**src/rtl/z88_mem_sched_if.sv**
```systemverilog
// Bus bundle for z88_mem_sched: slot timing, LCD fetch port, Z80 port, memory port.
// master = the scheduler, slave = the clients and memory controller around it.
interface z88_mem_sched_if;
  logic        clk_ena;
  logic        bus_ph;
  logic        lcd_rden;
  logic [21:0] lcd_addr;
  logic        lcd_vld;
  logic [7:0]  lcd_rdata;
  logic        z80_req;
  logic        z80_we;
  logic [21:0] z80_addr;
  logic [7:0]  z80_wdata;
  logic        z80_ack;
  logic [7:0]  z80_rdata;
  logic        z80_wait;
  logic        mem_req;
  logic        mem_we;
  logic [21:0] mem_addr;
  logic [7:0]  mem_wdata;
  logic        mem_ack;
  logic [7:0]  mem_rdata;

  modport master (
    output clk_ena, bus_ph, lcd_vld, lcd_rdata, z80_ack, z80_rdata, z80_wait,
           mem_req, mem_we, mem_addr, mem_wdata,
    input  lcd_rden, lcd_addr, z80_req, z80_we, z80_addr, z80_wdata,
           mem_ack, mem_rdata
  );

  modport slave (
    input  clk_ena, bus_ph, lcd_vld, lcd_rdata, z80_ack, z80_rdata, z80_wait,
           mem_req, mem_we, mem_addr, mem_wdata,
    output lcd_rden, lcd_addr, z80_req, z80_we, z80_addr, z80_wdata,
           mem_ack, mem_rdata
  );
endinterface

```
**src/rtl/z88_mem_sched.sv**
```systemverilog
// Memory-slot scheduler sharing one RAM/ROM port between LCD fetch and Z80.
// Optional: define Z80_SLOT_RECLAIM_EN to hand idle LCD slots to a pending Z80 request.
module z88_mem_sched #(
  parameter int CLK_DIV = 4
) (
  input logic             clk,
  input logic             rst_n,
  z88_mem_sched_if.master bus
);
  localparam int              SW     = $clog2(CLK_DIV);
  localparam logic [SW-1:0]   S_LAST = SW'(CLK_DIV - 1);

  typedef enum logic [1:0] {IDLE, ACC, DONE} state_t;

  state_t        state;
  logic [SW-1:0] s;
  logic          bus_ph_q;
  logic          owner_z80;
  logic          lcd_grant;
  logic          z80_grant;
  logic          clk_ena;
  logic          lcd_vld_q;
  logic [7:0]    lcd_rdata_q;
  logic          z80_ack_q;
  logic [7:0]    z80_rdata_q;
  logic          mem_req_q;
  logic          mem_we_q;
  logic [21:0]   mem_addr_q;
  logic [7:0]    mem_wdata_q;

  always_comb begin
    lcd_grant = ~bus_ph_q & bus.lcd_rden;
`ifdef Z80_SLOT_RECLAIM_EN
    z80_grant = bus.z80_req & (bus_ph_q | ~bus.lcd_rden);
`else
    z80_grant = bus.z80_req & bus_ph_q;
`endif
  end

  // Slot end is held off while an access is still in flight; that is the stretch.
  assign clk_ena = (s == S_LAST) && (state == IDLE);

  always_ff @(posedge clk or negedge rst_n) begin
    if (!rst_n) begin
      s        <= '0;
      bus_ph_q <= 1'b0;
    end else if (clk_ena) begin
      s        <= '0;
      bus_ph_q <= ~bus_ph_q;
    end else if (s != S_LAST) begin
      s <= s + 1'b1;
    end
  end

  always_ff @(posedge clk or negedge rst_n) begin
    if (!rst_n) begin
      state       <= IDLE;
      owner_z80   <= 1'b0;
      lcd_vld_q   <= 1'b0;
      lcd_rdata_q <= '0;
      z80_ack_q   <= 1'b0;
      z80_rdata_q <= '0;
      mem_req_q   <= 1'b0;
      mem_we_q    <= 1'b0;
      mem_addr_q  <= '0;
      mem_wdata_q <= '0;
    end else begin
      lcd_vld_q <= 1'b0;
      z80_ack_q <= 1'b0;
      case (state)
        IDLE: begin
          if (s == '0 && (lcd_grant || z80_grant)) begin
            owner_z80 <= ~lcd_grant;
            mem_req_q <= 1'b1;
            if (lcd_grant) begin
              mem_addr_q <= bus.lcd_addr;
              mem_we_q   <= 1'b0;
            end else begin
              mem_addr_q  <= bus.z80_addr;
              mem_we_q    <= bus.z80_we;
              mem_wdata_q <= bus.z80_wdata;
            end
            state <= ACC;
          end
        end
        ACC: begin
          if (bus.mem_ack) begin
            mem_req_q <= 1'b0;
            if (owner_z80) begin
              z80_ack_q <= 1'b1;
              if (!mem_we_q) z80_rdata_q <= bus.mem_rdata;
            end else begin
              lcd_vld_q   <= 1'b1;
              lcd_rdata_q <= bus.mem_rdata;
            end
            state <= DONE;
          end
        end
        DONE:    state <= IDLE;
        default: state <= IDLE;
      endcase
    end
  end

  assign bus.clk_ena   = clk_ena;
  assign bus.bus_ph    = bus_ph_q;
  assign bus.lcd_vld   = lcd_vld_q;
  assign bus.lcd_rdata = lcd_rdata_q;
  assign bus.z80_ack   = z80_ack_q;
  assign bus.z80_rdata = z80_rdata_q;
  assign bus.z80_wait  = bus.z80_req & ~z80_ack_q;
  assign bus.mem_req   = mem_req_q;
  assign bus.mem_we    = mem_we_q;
  assign bus.mem_addr  = mem_addr_q;
  assign bus.mem_wdata = mem_wdata_q;
endmodule

```
**src/flat_wrapper.sv**
```systemverilog
// flat-port wrapper written by rule: the top's interface ports become plain ports
module z88_mem_sched_flat 
#(
  parameter int CLK_DIV = 4
)
  (clk, rst_n, bus_clk_ena, bus_bus_ph, bus_lcd_vld, bus_lcd_rdata, bus_z80_ack, bus_z80_rdata, bus_z80_wait, bus_mem_req, bus_mem_we, bus_mem_addr, bus_mem_wdata, bus_lcd_rden, bus_lcd_addr, bus_z80_req, bus_z80_we, bus_z80_addr, bus_z80_wdata, bus_mem_ack, bus_mem_rdata);
  z88_mem_sched_if bus_i ();
  input logic clk;
  input logic rst_n;
  output wire logic [$bits(bus_i.clk_ena)-1:0] bus_clk_ena;
  output wire logic [$bits(bus_i.bus_ph)-1:0] bus_bus_ph;
  output wire logic [$bits(bus_i.lcd_vld)-1:0] bus_lcd_vld;
  output wire logic [$bits(bus_i.lcd_rdata)-1:0] bus_lcd_rdata;
  output wire logic [$bits(bus_i.z80_ack)-1:0] bus_z80_ack;
  output wire logic [$bits(bus_i.z80_rdata)-1:0] bus_z80_rdata;
  output wire logic [$bits(bus_i.z80_wait)-1:0] bus_z80_wait;
  output wire logic [$bits(bus_i.mem_req)-1:0] bus_mem_req;
  output wire logic [$bits(bus_i.mem_we)-1:0] bus_mem_we;
  output wire logic [$bits(bus_i.mem_addr)-1:0] bus_mem_addr;
  output wire logic [$bits(bus_i.mem_wdata)-1:0] bus_mem_wdata;
  input wire logic [$bits(bus_i.lcd_rden)-1:0] bus_lcd_rden;
  input wire logic [$bits(bus_i.lcd_addr)-1:0] bus_lcd_addr;
  input wire logic [$bits(bus_i.z80_req)-1:0] bus_z80_req;
  input wire logic [$bits(bus_i.z80_we)-1:0] bus_z80_we;
  input wire logic [$bits(bus_i.z80_addr)-1:0] bus_z80_addr;
  input wire logic [$bits(bus_i.z80_wdata)-1:0] bus_z80_wdata;
  input wire logic [$bits(bus_i.mem_ack)-1:0] bus_mem_ack;
  input wire logic [$bits(bus_i.mem_rdata)-1:0] bus_mem_rdata;
  assign bus_clk_ena = bus_i.clk_ena;
  assign bus_bus_ph = bus_i.bus_ph;
  assign bus_lcd_vld = bus_i.lcd_vld;
  assign bus_lcd_rdata = bus_i.lcd_rdata;
  assign bus_z80_ack = bus_i.z80_ack;
  assign bus_z80_rdata = bus_i.z80_rdata;
  assign bus_z80_wait = bus_i.z80_wait;
  assign bus_mem_req = bus_i.mem_req;
  assign bus_mem_we = bus_i.mem_we;
  assign bus_mem_addr = bus_i.mem_addr;
  assign bus_mem_wdata = bus_i.mem_wdata;
  assign bus_i.lcd_rden = bus_lcd_rden;
  assign bus_i.lcd_addr = bus_lcd_addr;
  assign bus_i.z80_req = bus_z80_req;
  assign bus_i.z80_we = bus_z80_we;
  assign bus_i.z80_addr = bus_z80_addr;
  assign bus_i.z80_wdata = bus_z80_wdata;
  assign bus_i.mem_ack = bus_mem_ack;
  assign bus_i.mem_rdata = bus_mem_rdata;
  z88_mem_sched #(.CLK_DIV(CLK_DIV)) u_core (.clk(clk), .rst_n(rst_n), .bus(bus_i));
endmodule
```
**config.mk**
```make
export PLATFORM = ihp-sg13g2
export DESIGN_NAME = z88_mem_sched_flat
export DESIGN_NICKNAME = d
export VERILOG_FILES = /design/src/rtl/z88_mem_sched_if.sv /design/src/rtl/z88_mem_sched.sv /design/src/flat_wrapper.sv
export SDC_FILE = /design/constraint.sdc
export NUM_CORES = 1
export LEC_CHECK = 0
export ABC_AREA = 0
export BUFFER_PORTS_ARGS = -buffer_cell sg13g2_buf_2
export CORE_MARGIN = 20
export CORE_UTILIZATION = 25
export CTS_CLUSTER_DIAMETER = 200
export CTS_CLUSTER_SIZE = 4
export DETAILED_ROUTE_END_ITERATION = 10
export HOLD_SLACK_MARGIN = 0.08
export MAX_ROUTING_LAYER = Metal4
export PLACE_DENSITY_LB_ADDON = 0.1
export SETUP_SLACK_MARGIN = 0.05
export SKIP_CTS_REPAIR_TIMING = 1
export SLEW_MARGIN = 40
export SYNTH_ARGS = -nofsm -noshare
export SYNTH_HDL_FRONTEND = slang
export SYNTH_SLANG_ARGS = --single-unit
```
**constraint.sdc**
```tcl
create_clock -name clk -period 0.88 [get_ports clk]
set_input_delay 0.088 -clock clk [delete_from_list [all_inputs] [get_ports clk]]
set_output_delay 0.088 -clock clk [all_outputs]
set_load 0.02 [all_outputs]
```
* After elaboration in Yosys (flattened, before gate mapping)
Index checks and enable logic that the tools add are counted.
** Operators by class
- Equality and inequality tests :: 5
- Divide/modulo/power cells :: 0
- $lt $le $gt $ge :: 0
- Reductions and logical operators :: 13
- Muxes and demuxes :: 16
- Add/sub/neg operators :: 1
- Bitwise gates (word level) :: 8
- Shifts and indexed selects :: 0
- Multiply operators :: 0
** Operators with widths (count)
- 22-bit two-way mux :: 1
- 1-bit two-way mux :: 9
- 3-bit AND reduction :: 3
- 2-bit two-way mux :: 4
- 2-bit != test, second input constant :: 3
- 1-bit NOT :: 5
- 2-bit zero test :: 2
- 2-bit case mux with 2 select lines :: 1
- 2-bit AND reduction :: 2
- 4-bit AND reduction :: 1
- 2-bit nonzero test :: 2
- 1-bit bitwise AND :: 3
- 2-bit by 1-bit adder with 2-bit output, second input constant :: 1
- 2-bit by 1-bit equality test with 1-bit output, second input constant :: 1
- 2-bit equality test, second input constant :: 1
- 1-bit logical AND :: 2
- 1-bit case mux with 2 select lines :: 1
- 1-bit logical OR :: 1
** Word-level totals
- RAM bits :: 0
- Bits in latches :: 0
- Memories kept :: 0
- Output and inout port bits :: 53
- Bits in read-only memories :: 0
- Register bits after elaboration :: 56

* Longest topological paths before layout
Gate-level depths: netlist of run 1.
- Depth in word-level cells :: 6
- Mapped depth :: 6
- Gate-level depth less buffers :: 3

* Worst setup path before layout of run 1
OpenSTA, ideal clock, no wires.
- Path kind :: register -> register
- Start point :: reg u_core.bus_ph_q, in the netlist u_core.bus.bus_ph
- End point :: reg u_core.mem_addr_q[10], in the netlist u_core.bus.mem_addr[10]
- Library setup time :: 0.122 ns
- Clock period less this slack :: 0.991 ns
- Cell stages (with the launch flop) :: 7
- Setup slack :: -0.111 ns
- Required time :: 0.758 ns
- Arrival :: 0.869 ns
- Cells stage by stage :: dfrbpq_1 -> nor2b_1 -> buf_2 -> o21ai_1 -> buf_4 -> buf_8 -> mux2_1
** On the way
- Cells in the longest elaborated chain, start to end :: 5
- Elaborated cells on any way between the ends :: 7
- Classes of those cells :: mux: 1; bitwise: 3; reduce/logical: 3
** RTL lines
- start, declared :: line z88_mem_sched.sv:17 : logic bus_ph_q;
- start signal, assigned :: line z88_mem_sched.sv:49 : bus_ph_q <= ~bus_ph_q;
- 1-bit NOT :: line z88_mem_sched.sv:32 : lcd_grant = ~bus_ph_q & bus.lcd_rden;
- 1-bit bitwise AND :: line z88_mem_sched.sv:32
- 1-bit logical OR :: line z88_mem_sched.sv:72 : if (s == '0 && (lcd_grant || z80_grant)) begin
- 1-bit logical AND :: line z88_mem_sched.sv:72
- 2-bit AND reduction (no source line)
- end signal, assigned :: line z88_mem_sched.sv:76 : mem_addr_q <= bus.lcd_addr;
- end signal, assigned :: line z88_mem_sched.sv:79 : mem_addr_q <= bus.z80_addr;
- end, declared :: line z88_mem_sched.sv:28 : logic [21:0] mem_addr_q;
Several ways; a longest one is shown, not always the timed one.
A chain may end at the register's enable or synchronous reset.

* Worst setup path in the final report of run 1
- Start point :: reg u_core.s[1]
- End point :: out bus_clk_ena
** On the way
- Cells in the longest elaborated chain, start to end :: 2
** RTL lines
- start, declared :: line z88_mem_sched.sv:16 : logic [SW-1:0] s;
- start signal, assigned :: line z88_mem_sched.sv:51 : s <= s + 1'b1;
- 2-bit equality test :: line z88_mem_sched.sv:41 : assign clk_ena = (s == S_LAST) && (state == IDLE);
- 1-bit logical AND :: line z88_mem_sched.sv:41
- end, declared :: line flat_wrapper.sv:10 : output wire logic [$bits(bus_i.clk_ena)-1:0] bus_clk_ena;
Every way passes these cells.

==> qor.csv, run 1 <==
metric,value,unit
ys_top_cells_by_count,"mux2_1 (68), dfrbpq_1 (56), buf_2 (5), o21ai_1 (5), nor2_1 (4)",
finalWorstSetupSlack,-0.06361,ns
antenna_left,0,
start_util,25.69,%
critPathArrivalTime,0.86,ns
end_kind,primary output,
clock.fmax,1.060,GHz
layout-drive-gt1-share,48.10,%
yosys_warnings,1,
tapCellCount,0,
synth_area,0.004342,mm²
diodes,0,
synthCells,159,
clock_latency,0.24,ns
synth_compound_area_share,1.337,%
yosys.area_share.simple,3.886,%
drt-pass1-iter-count,2,
grt_pass1_vias,2030,
cp-start-kind,register,
cp-startpoint,u_core.s[1],
crit_top_cell,buf_8,
cp_cell_sequence,buf_8 -> nand2_2 -> nor3_2 -> buf_2 -> buf_8,
overflow,0,
synth_comb_area_leader,multiplexers,
critPathMaxFanout,3,
drt_first_iter_violations,38,
r2r_cells,5,
grt.total_usage,6.494,%
regToRegEndpoint,u_core.bus.mem_addr[6],
finalCriticalPeriod,0.9436,ns
max_slew_margin,94.57,%
design_area,0.006414,mm²
core-area,0.01690,mm²
cts_tree,built,
antenna_found_initial,0,
portBuffers,118,
postRouteWirelength,10530,µm
status,"complete, but fails checks",
ys_seq_elements,56,
via_per_inst,5.222,
ioPinCount,119,
holdWs,0.1163,ns
clk_pin_slew,0.06,ns
final_nets,406,
grt_pass1_wl,14460,µm
via_count,1791,
wl_per_cell,30.70,µm
violations,setup timing,
finalHoldViolCount,0,
synth_area_leader_cell,dfrbpq_1,
hpwl,8404,µm
crit_type,register to primary output,
peakVddDrop,11290,µV
htree_levels,3,
synth_xor_area_share,0.3343,%
rsz0062_at_grt,true,
cts_inserted_buffers,9,
rows,34,
syn_nets,225,
dieArea,0.02951,mm²
slowest_delay,0.21,ns
maxCapViolations,0,
fin_skew,0.006852,ns
synth_top_flop_cell,dfrbpq_1,
r2r_slack,-0.04,ns
setup_violations,31,
fanout_violations,0,
clock_sinks,56,
ys_top_cells_by_area,"dfrbpq_1 (63%), mux2_1 (28%), buf_8 (1.1%)",
placed_area,0.005813,mm²
power_leakage,707.2,nW
r2r_start,u_core.s[0],
cp.required,0.79,ns
min_period_over_period,107.2,%
finish.utilization,37.95,%
grt_max_degree,9,
globalplace.congestion,0.7239,
yosysMostFrequentCell,mux2_1,
drv_slew,0,
drc,0,
ys_seq_area_share,63.18,%
hp-class,input port to asynchronous set/reset pin,
die_y,171.8,µm
synth_area_per_cell,27.31,µm²
area_delta_synth_final,47.72,%
power_density,1603,mW/mm²
ctsLongestPathBuffers,2,
synth.distinct_cells,19,
synth_top_area_share,63.18,%
tightest_slew,0.1361,ns
fp.dieW,171.8,µm
critPathSlowestCell,dfrbpq_2,
synth_mux_area_share,28.42,%
cts_root_buf,buf_4,
-- cell type report --
type                            count  area (µm²)
Timing Repair Buffer              178        1981
Clock buffer                       14       166.9
Sequential cell                    56        2752
Fill cell                        1045       10490
Multi-Input combinational cell     92        1497
Inverter                            3       16.33
-- metrics by stage --
stage | cells | power, mW | TNS, ns | setup WS [ns]
2_1_floorplan | 159 | 7.518 | -1.660 | -0.07329
4_1_cts | 323 | 10.14 | -3.080 | -0.1540
3_3_place_gp | 309 | 9.135 | -1.549 | -0.06342
6_report | 343 | 10.28 | -0.7311 | -0.06361
5_1_grt | 343 | 10.78 | -3.363 | -0.1406
3_5_place_dp | 309 | 9.130 | -2.272 | -0.1010
-- registers in the layout, summed over array words and instances (netlist names), 2 cells and up --
signal	cells
u_core.bus.mem_addr	22
u_core.state	2
u_core.bus.lcd_rdata	8
u_core.s	2
u_core.bus.mem_wdata	8
u_core.bus.z80_rdata	8
-- how the worst max path moves through the flow --
stage                              end  slack [ns]  cells past startpoint
5_1_grt                    bus_clk_ena       -0.14                      5
6_report                   bus_clk_ena       -0.06                      5
3_5_place_dp   u_core.bus.mem_addr[15]       -0.10                      4
4_1_cts                    bus_clk_ena       -0.15                      5
2_1_floorplan  u_core.bus.z80_rdata[0]       -0.07                      3
3_3_place_gp   u_core.bus.lcd_rdata[0]       -0.06                      4
-- placed cells by master, fill, tap and decap left out, types with 2 or more instances in the layout --
cell type | Yosys | routed
buf_8 | 2 | 15
and2_1 | 2 | 2
dfrbpq_1 | 56 | 51
o21ai_1 | 5 | 5
buf_2 | 5 | 126
nor2_1 | 4 | 3
inv_1 | 3 | 3
mux2_1 | 68 | 68
nor3_2 | 1 | 2
nand2_2 | 0 | 2
buf_1 | 0 | 21
dfrbpq_2 | 0 | 5
buf_4 | 1 | 11
dlygate4sd3_1 | 0 | 18
-- per-layer routing --
layer	GRT usage (%)	wire (µm)
Metal2	10.68	5404
Metal5	-	0
Metal4	0	10
Metal3	8.268	5113
-- critical path, delay by kind of cell (launching register included) --
family | cells | cell delay [ns]
buffers and inverters | 3 | 0.27
flip-flops | 1 | 0.21
AND/OR/NAND/NOR | 2 | 0.14
-- power by group --
group | total, mW | switching (mW) | internal [mW]
Clock | 0.988 | 0.547 | 0.441
Sequential | 5.55 | 0.416 | 5.14
Combinational | 3.74 | 1.65 | 2.09
Total | 10.3 | 2.62 | 7.66
-- cell families after synthesis --
family          count (synthesis)
compound gates                  6
mux                            68
xor+xnor                        1
buf+inv                        11
flops                          56
simple gates                   17
No activity file was read; power rests on OpenSTA's default activity.
==> run 2: changes to the inputs <==
--- a/config.mk
+++ b/config.mk
@@ -15,7 +15,7 @@
 export HOLD_SLACK_MARGIN = 0.08
 export MAX_ROUTING_LAYER = Metal4
 export PLACE_DENSITY_LB_ADDON = 0.1
-export SETUP_SLACK_MARGIN = 0.05
+export SETUP_SLACK_MARGIN = 0.2
 export SKIP_CTS_REPAIR_TIMING = 1
 export SLEW_MARGIN = 40
 export SYNTH_ARGS = -nofsm -noshare
==> run 2 against run 1 <==
  * The run still ends with setup timing unresolved
  * Worst setup slack improved by 0.0014 ns
  * First-iteration DRC count increased by 47%
  * Wire length decreased by 0.29%
  * Sequential cell count unchanged
  * Hold slack improved by 0.012 ns
  * Total power increased by 9.3%
  * Die area unchanged
  * Sequential share of layout area decreased by 2.1 points
  * Register-to-register slack got worse by 0.02 ns
  * Combinational power increased by 20%
  * Non-clock buffer count increased by 6
  * Largest cell class unchanged
  * Highest routed layer unchanged
==> qor.csv, run 2 (synthesized netlist as in run 1, its figures left out) <==
metric,value,unit
cp-start-kind,register,
cts_root_buf,buf_4,
placed_area,0.005730,mm²
htree_levels,3,
antenna_found_initial,0,
holdWs,0.1287,ns
clk_pin_slew,0.05,ns
tapCellCount,0,
dieArea,0.02951,mm²
grt_pass1_vias,1996,
fin_skew,0.004316,ns
via_count,1769,
grt.total_usage,6.423,%
tightest_slew,0.2255,ns
postRouteWirelength,10500,µm
cp.required,1.01,ns
fp.dieW,171.8,µm
die_y,171.8,µm
cts_tree,built,
layout-drive-gt1-share,56.13,%
clock_latency,0.24,ns
drc,0,
grt_pass1_wl,14410,µm
fanout_violations,0,
area_delta_synth_final,57.79,%
largest_register_ff_count,22,
setup_violations,48,
cts_inserted_buffers,9,
overflow,0,
n_fill_cell,1040,
hp-class,input port to register,
globalplace.congestion,0.7029,
violations,setup timing,
critPathArrivalTime,1.07,ns
maxCapViolations,0,
clock.fmax,1.061,GHz
rsz0062_at_grt,true,
design_area,0.006851,mm²
via_per_inst,5.040,
critPathMaxFanout,6,
finalWorstSetupSlack,-0.06222,ns
end_kind,register,
status,"complete, but fails checks",
max_slew_margin,91.01,%
final_nets,412,
min_period_over_period,107.1,%
ioPinCount,119,
finalCriticalPeriod,0.9422,ns
antenna_left,0,
hpwl,8241,µm
finalHoldViolCount,0,
drt-pass1-iter-count,4,
clock_sinks,56,
drv_slew,0,
regArea,0.002796,mm²
mostFrequentLayoutCells,"buf_2 (107), mux2_1 (68), buf_8 (38), dfrbpq_2 (29), dfrbpq_1 (27)",
rows,34,
core-area,0.01690,mm²
power_leakage,687.5,nW
portBuffers,118,
diodes,0,
multi_input_area,0.001504,mm²
drt_first_iter_violations,56,
grt_max_degree,9,
start_util,25.69,%
ctsLongestPathBuffers,2,
wl_per_cell,29.91,µm
power_density,1641,mW/mm²
final_common_cell,buf_2,
peakVddDrop,15200,µV
crit_type,register to register,
run 2: where the power goes:
part | internal (mW) | switching, mW | total, mW
sequential | 5.24 | 0.504 | 5.74
combinational | 2.80 | 1.68 | 4.48
clock | 0.467 | 0.559 | 1.03
total | 8.50 | 2.74 | 11.2
run 2: area by class of cell:
class                      instances  share of cell area, %
clock buffer                      16                  2.648
inverter                           3                 0.2648
multi-input combinational         92                  21.95
sequential                        56                  40.81
timing repair buffer             184                  34.32
run 2: critical path, stage by stage, from the launching register on:
cell,delay [ns]
dfrbpq_2,0.21
nor2b_2,0.04
buf_2,0.08
o21ai_1,0.12
buf_4,0.15
buf_8,0.09
mux2_1,0.15
run 2: final timing paths:
path | from | to | slack (ns) | cells after the start
worst min-delay path | bus_lcd_addr[12] | u_core.bus.mem_addr[12] | 0.13 | 3
worst max-delay path | u_core.bus.bus_ph | u_core.bus.mem_addr[18] | -0.06 | 6
max in group asynchronous | rst_n | u_core.bus.z80_ack | 0.34 | 2
worst max register to register | u_core.bus.bus_ph | u_core.bus.mem_addr[18] | -0.06 | 6
worst min register to register | u_core.bus.mem_addr[5] | u_core.bus.mem_addr[5] | 0.32 | 1
min in group asynchronous | rst_n | u_core.bus.mem_addr[8] | 0.14 | 2
run 2: stage by stage:
stage	power [mW]	setup WS (ns)	setup TNS [ns]	utilization, %	instances
floorplan	7.528	-0.07329	-1.702	-	159
global placement	9.040	-0.08412	-1.631	33.90	306
detailed placement	9.042	-0.1077	-2.137	33.90	306
CTS	10.09	-0.1526	-2.875	34.97	322
global route	11.79	-0.1330	-4.996	40.53	351
finish	11.24	-0.06222	-1.800	40.53	351
run 2: per-layer routing:
| metal | share of wire (%) | GRT usage, % | wire length [µm] |
|---|---|---|---|
| Metal2 | 57 | 11.73 | 6007 |
| Metal3 | 42 | 7.283 | 4453 |
| Metal4 | 0.34 | 0 | 36 |
| Metal5 | 0 | - | 0 |
==> run 3: changes to the inputs <==
--- a/config.mk
+++ b/config.mk
@@ -5,9 +5,9 @@
 export SDC_FILE = /design/constraint.sdc
 export NUM_CORES = 1
 export LEC_CHECK = 0
-export ABC_AREA = 0
+export ABC_AREA = 1
 export BUFFER_PORTS_ARGS = -buffer_cell sg13g2_buf_2
-export CORE_MARGIN = 20
+export CORE_MARGIN = 24
 export CORE_UTILIZATION = 25
 export CTS_CLUSTER_DIAMETER = 200
 export CTS_CLUSTER_SIZE = 4
==> run 3 against run 2 <==
  * The flow still finishes with violations (setup timing)
  * Hold slack worse by 0.030 ns
  * Die area is 17% higher
  * Final area up 17%
  * Global-route usage up 0.052 points
  * Clock-buffer cell count did not move
  * Wire length rose by 17%
  * Utilization rose by 3.5 points
  * Register-to-register slack better by 0.06 ns
  * Non-clock buffer count grew 18
  * Final cell count grew 46%
  * Worst setup slack better by 0.024 ns
  * Critical endpoint is now bus_clk_ena
==> qor.csv, run 3 <==
metric,value,unit
status,"complete, but fails checks",
violations,setup timing,
syn_nets,373,
synth_mux_area_share,0,%
critPathArrivalTime,0.83,ns
dp.cells,458,
finalHoldViolCount,0,
placed_area,0.006156,mm²
grt_pass1_vias,2519,
die_y,185.5,µm
synth_top_flop_cell,dfrbpq_1,
via_per_inst,4.598,
yosys.area_share.simple,24.30,%
ys_seq_elements,56,
tightest_slew,0.2313,ns
fin_skew,0.006039,ns
ys_top_cells_by_count,"nand2_1 (126), dfrbpq_1 (56), inv_1 (44), o21ai_1 (41), nand3_1 (9)",
critPathSlowestCell,dfrbpq_2,
power_leakage,707.2,nW
rsz0062_at_grt,true,
wl_per_cell,23.94,µm
yosys_warnings,1,
area_delta_synth_final,69.10,%
synth_xor_area_share,0.3071,%
rows,35,
clock_sinks,56,
grt_pass1_wl,17360,µm
drt_first_iter_violations,65,
path_delay_family,buffers and inverters,
hpwl,9594,µm
cts_inserted_buffers,9,
final_common_cell,buf_2,
antenna_found_initial,0,
clock_latency,0.24,ns
max_slew_margin,90.78,%
synth_area_per_cell,15.40,µm²
cp_cell_sequence,buf_8 -> nand2_2 -> nor3_2 -> buf_2,
cts_root_buf,buf_4,
cts_tree,built,
synthCells,307,
crit_type,register to primary output,
grt_max_degree,9,
slowest_delay,0.21,ns
htree_levels,3,
portBuffers,118,
final_nets,574,
design_area,0.007992,mm²
fin_setup_tns,-0.04348,ns
grt.total_usage,6.475,%
dieArea,0.03441,mm²
drc,0,
hp-class,input port to register,
end_kind,primary output,
peakVddDrop,22590,µV
cp-start-kind,register,
clock.fmax,1.090,GHz
post-place-ws,-0.06310,ns
ctsLongestPathBuffers,2,
power_density,1490,mW/mm²
postRouteWirelength,12280,µm
power,11.91,mW
cp.required,0.79,ns
setup_violations,3,
yosysMostFrequentCell,nand2_1,
critPathMaxFanout,3,
finalCriticalPeriod,0.9177,ns
overflow,0,
synth_comb_area_leader,simple AND/OR/NAND/NOR gates,
worst-path-buf-inv,2,
core-area,0.01816,mm²
ys_top_cells_by_area,"dfrbpq_1 (58%), nand2_1 (19%), o21ai_1 (7.9%)",
drv_slew,0,
ys_seq_area_share,58.04,%
start_util,26.02,%
via_count,2359,
antenna_left,0,
largest_register_ff_count,22,
min_period_over_period,104.3,%
fanout_violations,0,
synth_compound_area_share,7.869,%
synth.distinct_cells,19,
drt-pass1-iter-count,4,
clk_pin_slew,0.06,ns
final_cell_count_no_fill,513,
synth_top_area_share,58.04,%
tapCellCount,0,
fp.dieW,185.5,µm
mostFrequentLayoutCells,"buf_2 (89), nand2_1 (71), nand2_2 (59), buf_8 (53), inv_1 (42)",
layout-drive-gt1-share,52.83,%
maxCapViolations,0,
globalplace.congestion,0.6278,
finalWorstSetupSlack,-0.03772,ns
synth_area,0.004727,mm²
synth_area_leader_cell,dfrbpq_1,
ioPinCount,119,
diodes,0,
==> run 3: worst register-to-register path, stage by stage, from the launching register on <==
cell      delay (ns)
dfrbpq_2        0.21
inv_4           0.03
nand2_2         0.11
buf_8           0.13
buf_1           0.08
o21ai_1         0.10
nand2_1         0.09
nand2_1         0.04
==> run 3: final timing paths <==
path | startpoint | end | slack [ns] | cells after the start
setup reg to reg | u_core.bus.bus_ph | u_core.bus.mem_addr[5] | 0 | 7
setup / recovery | u_core.s[0] | bus_clk_ena | -0.04 | 4
hold reg to reg | u_core.bus.z80_rdata[3] | u_core.bus.z80_rdata[3] | 0.29 | 2
hold / removal | bus_z80_addr[9] | u_core.bus.mem_addr[9] | 0.1 | 5
min in group asynchronous | rst_n | u_core.owner_z80 | 0.13 | 2
max in group asynchronous | rst_n | u_core.bus.lcd_rdata[0] | 0.45 | 3
==> run 3: final cells by class <==
cell class              count  area (µm²)
repair buffers            202        2983
clock buffers              16       181.4
fillers                  1136       10170
flip-flops and latches     56        2814
inverters                  47       272.2
multi-input cells         192        1742
==> run 3: cell families (layout without fill, tap and decap cells) <==
kind of cell    count (synthesis)  count (layout)
simple gates                  150             150
buf+inv                        59             265
flops                          56              56
compound gates                 41              41
xor+xnor                        1               1
==> run 3: per-layer routing <==
layer	track usage [%]	vias to the layer above	routed length [µm]
Metal1	-	1389	-
Metal2	11.28	966	6994
Metal3	7.771	4	5279
Metal4	0	0	7
Metal5	-	-	0
==> run 3: metrics by stage <==
| stage | hold WS, ns | utilization (%) |
|---|---|---|
| 6_report | 0.09852 | 44.01 |
| 5_1_grt | 0.08070 | 44.01 |
| 4_1_cts | -0.01776 | 34.90 |
| 3_5_place_dp | 0.2576 | 33.90 |
| 3_3_place_gp | 0.2524 | 33.90 |
| 2_1_floorplan | 0.1689 | - |
==> run 3: power by group <==
part / internal (mW) / switching (mW)
Combinational: 3.04 / 2.08
Clock: 0.467 / 0.578
Sequential: 5.18 / 0.563
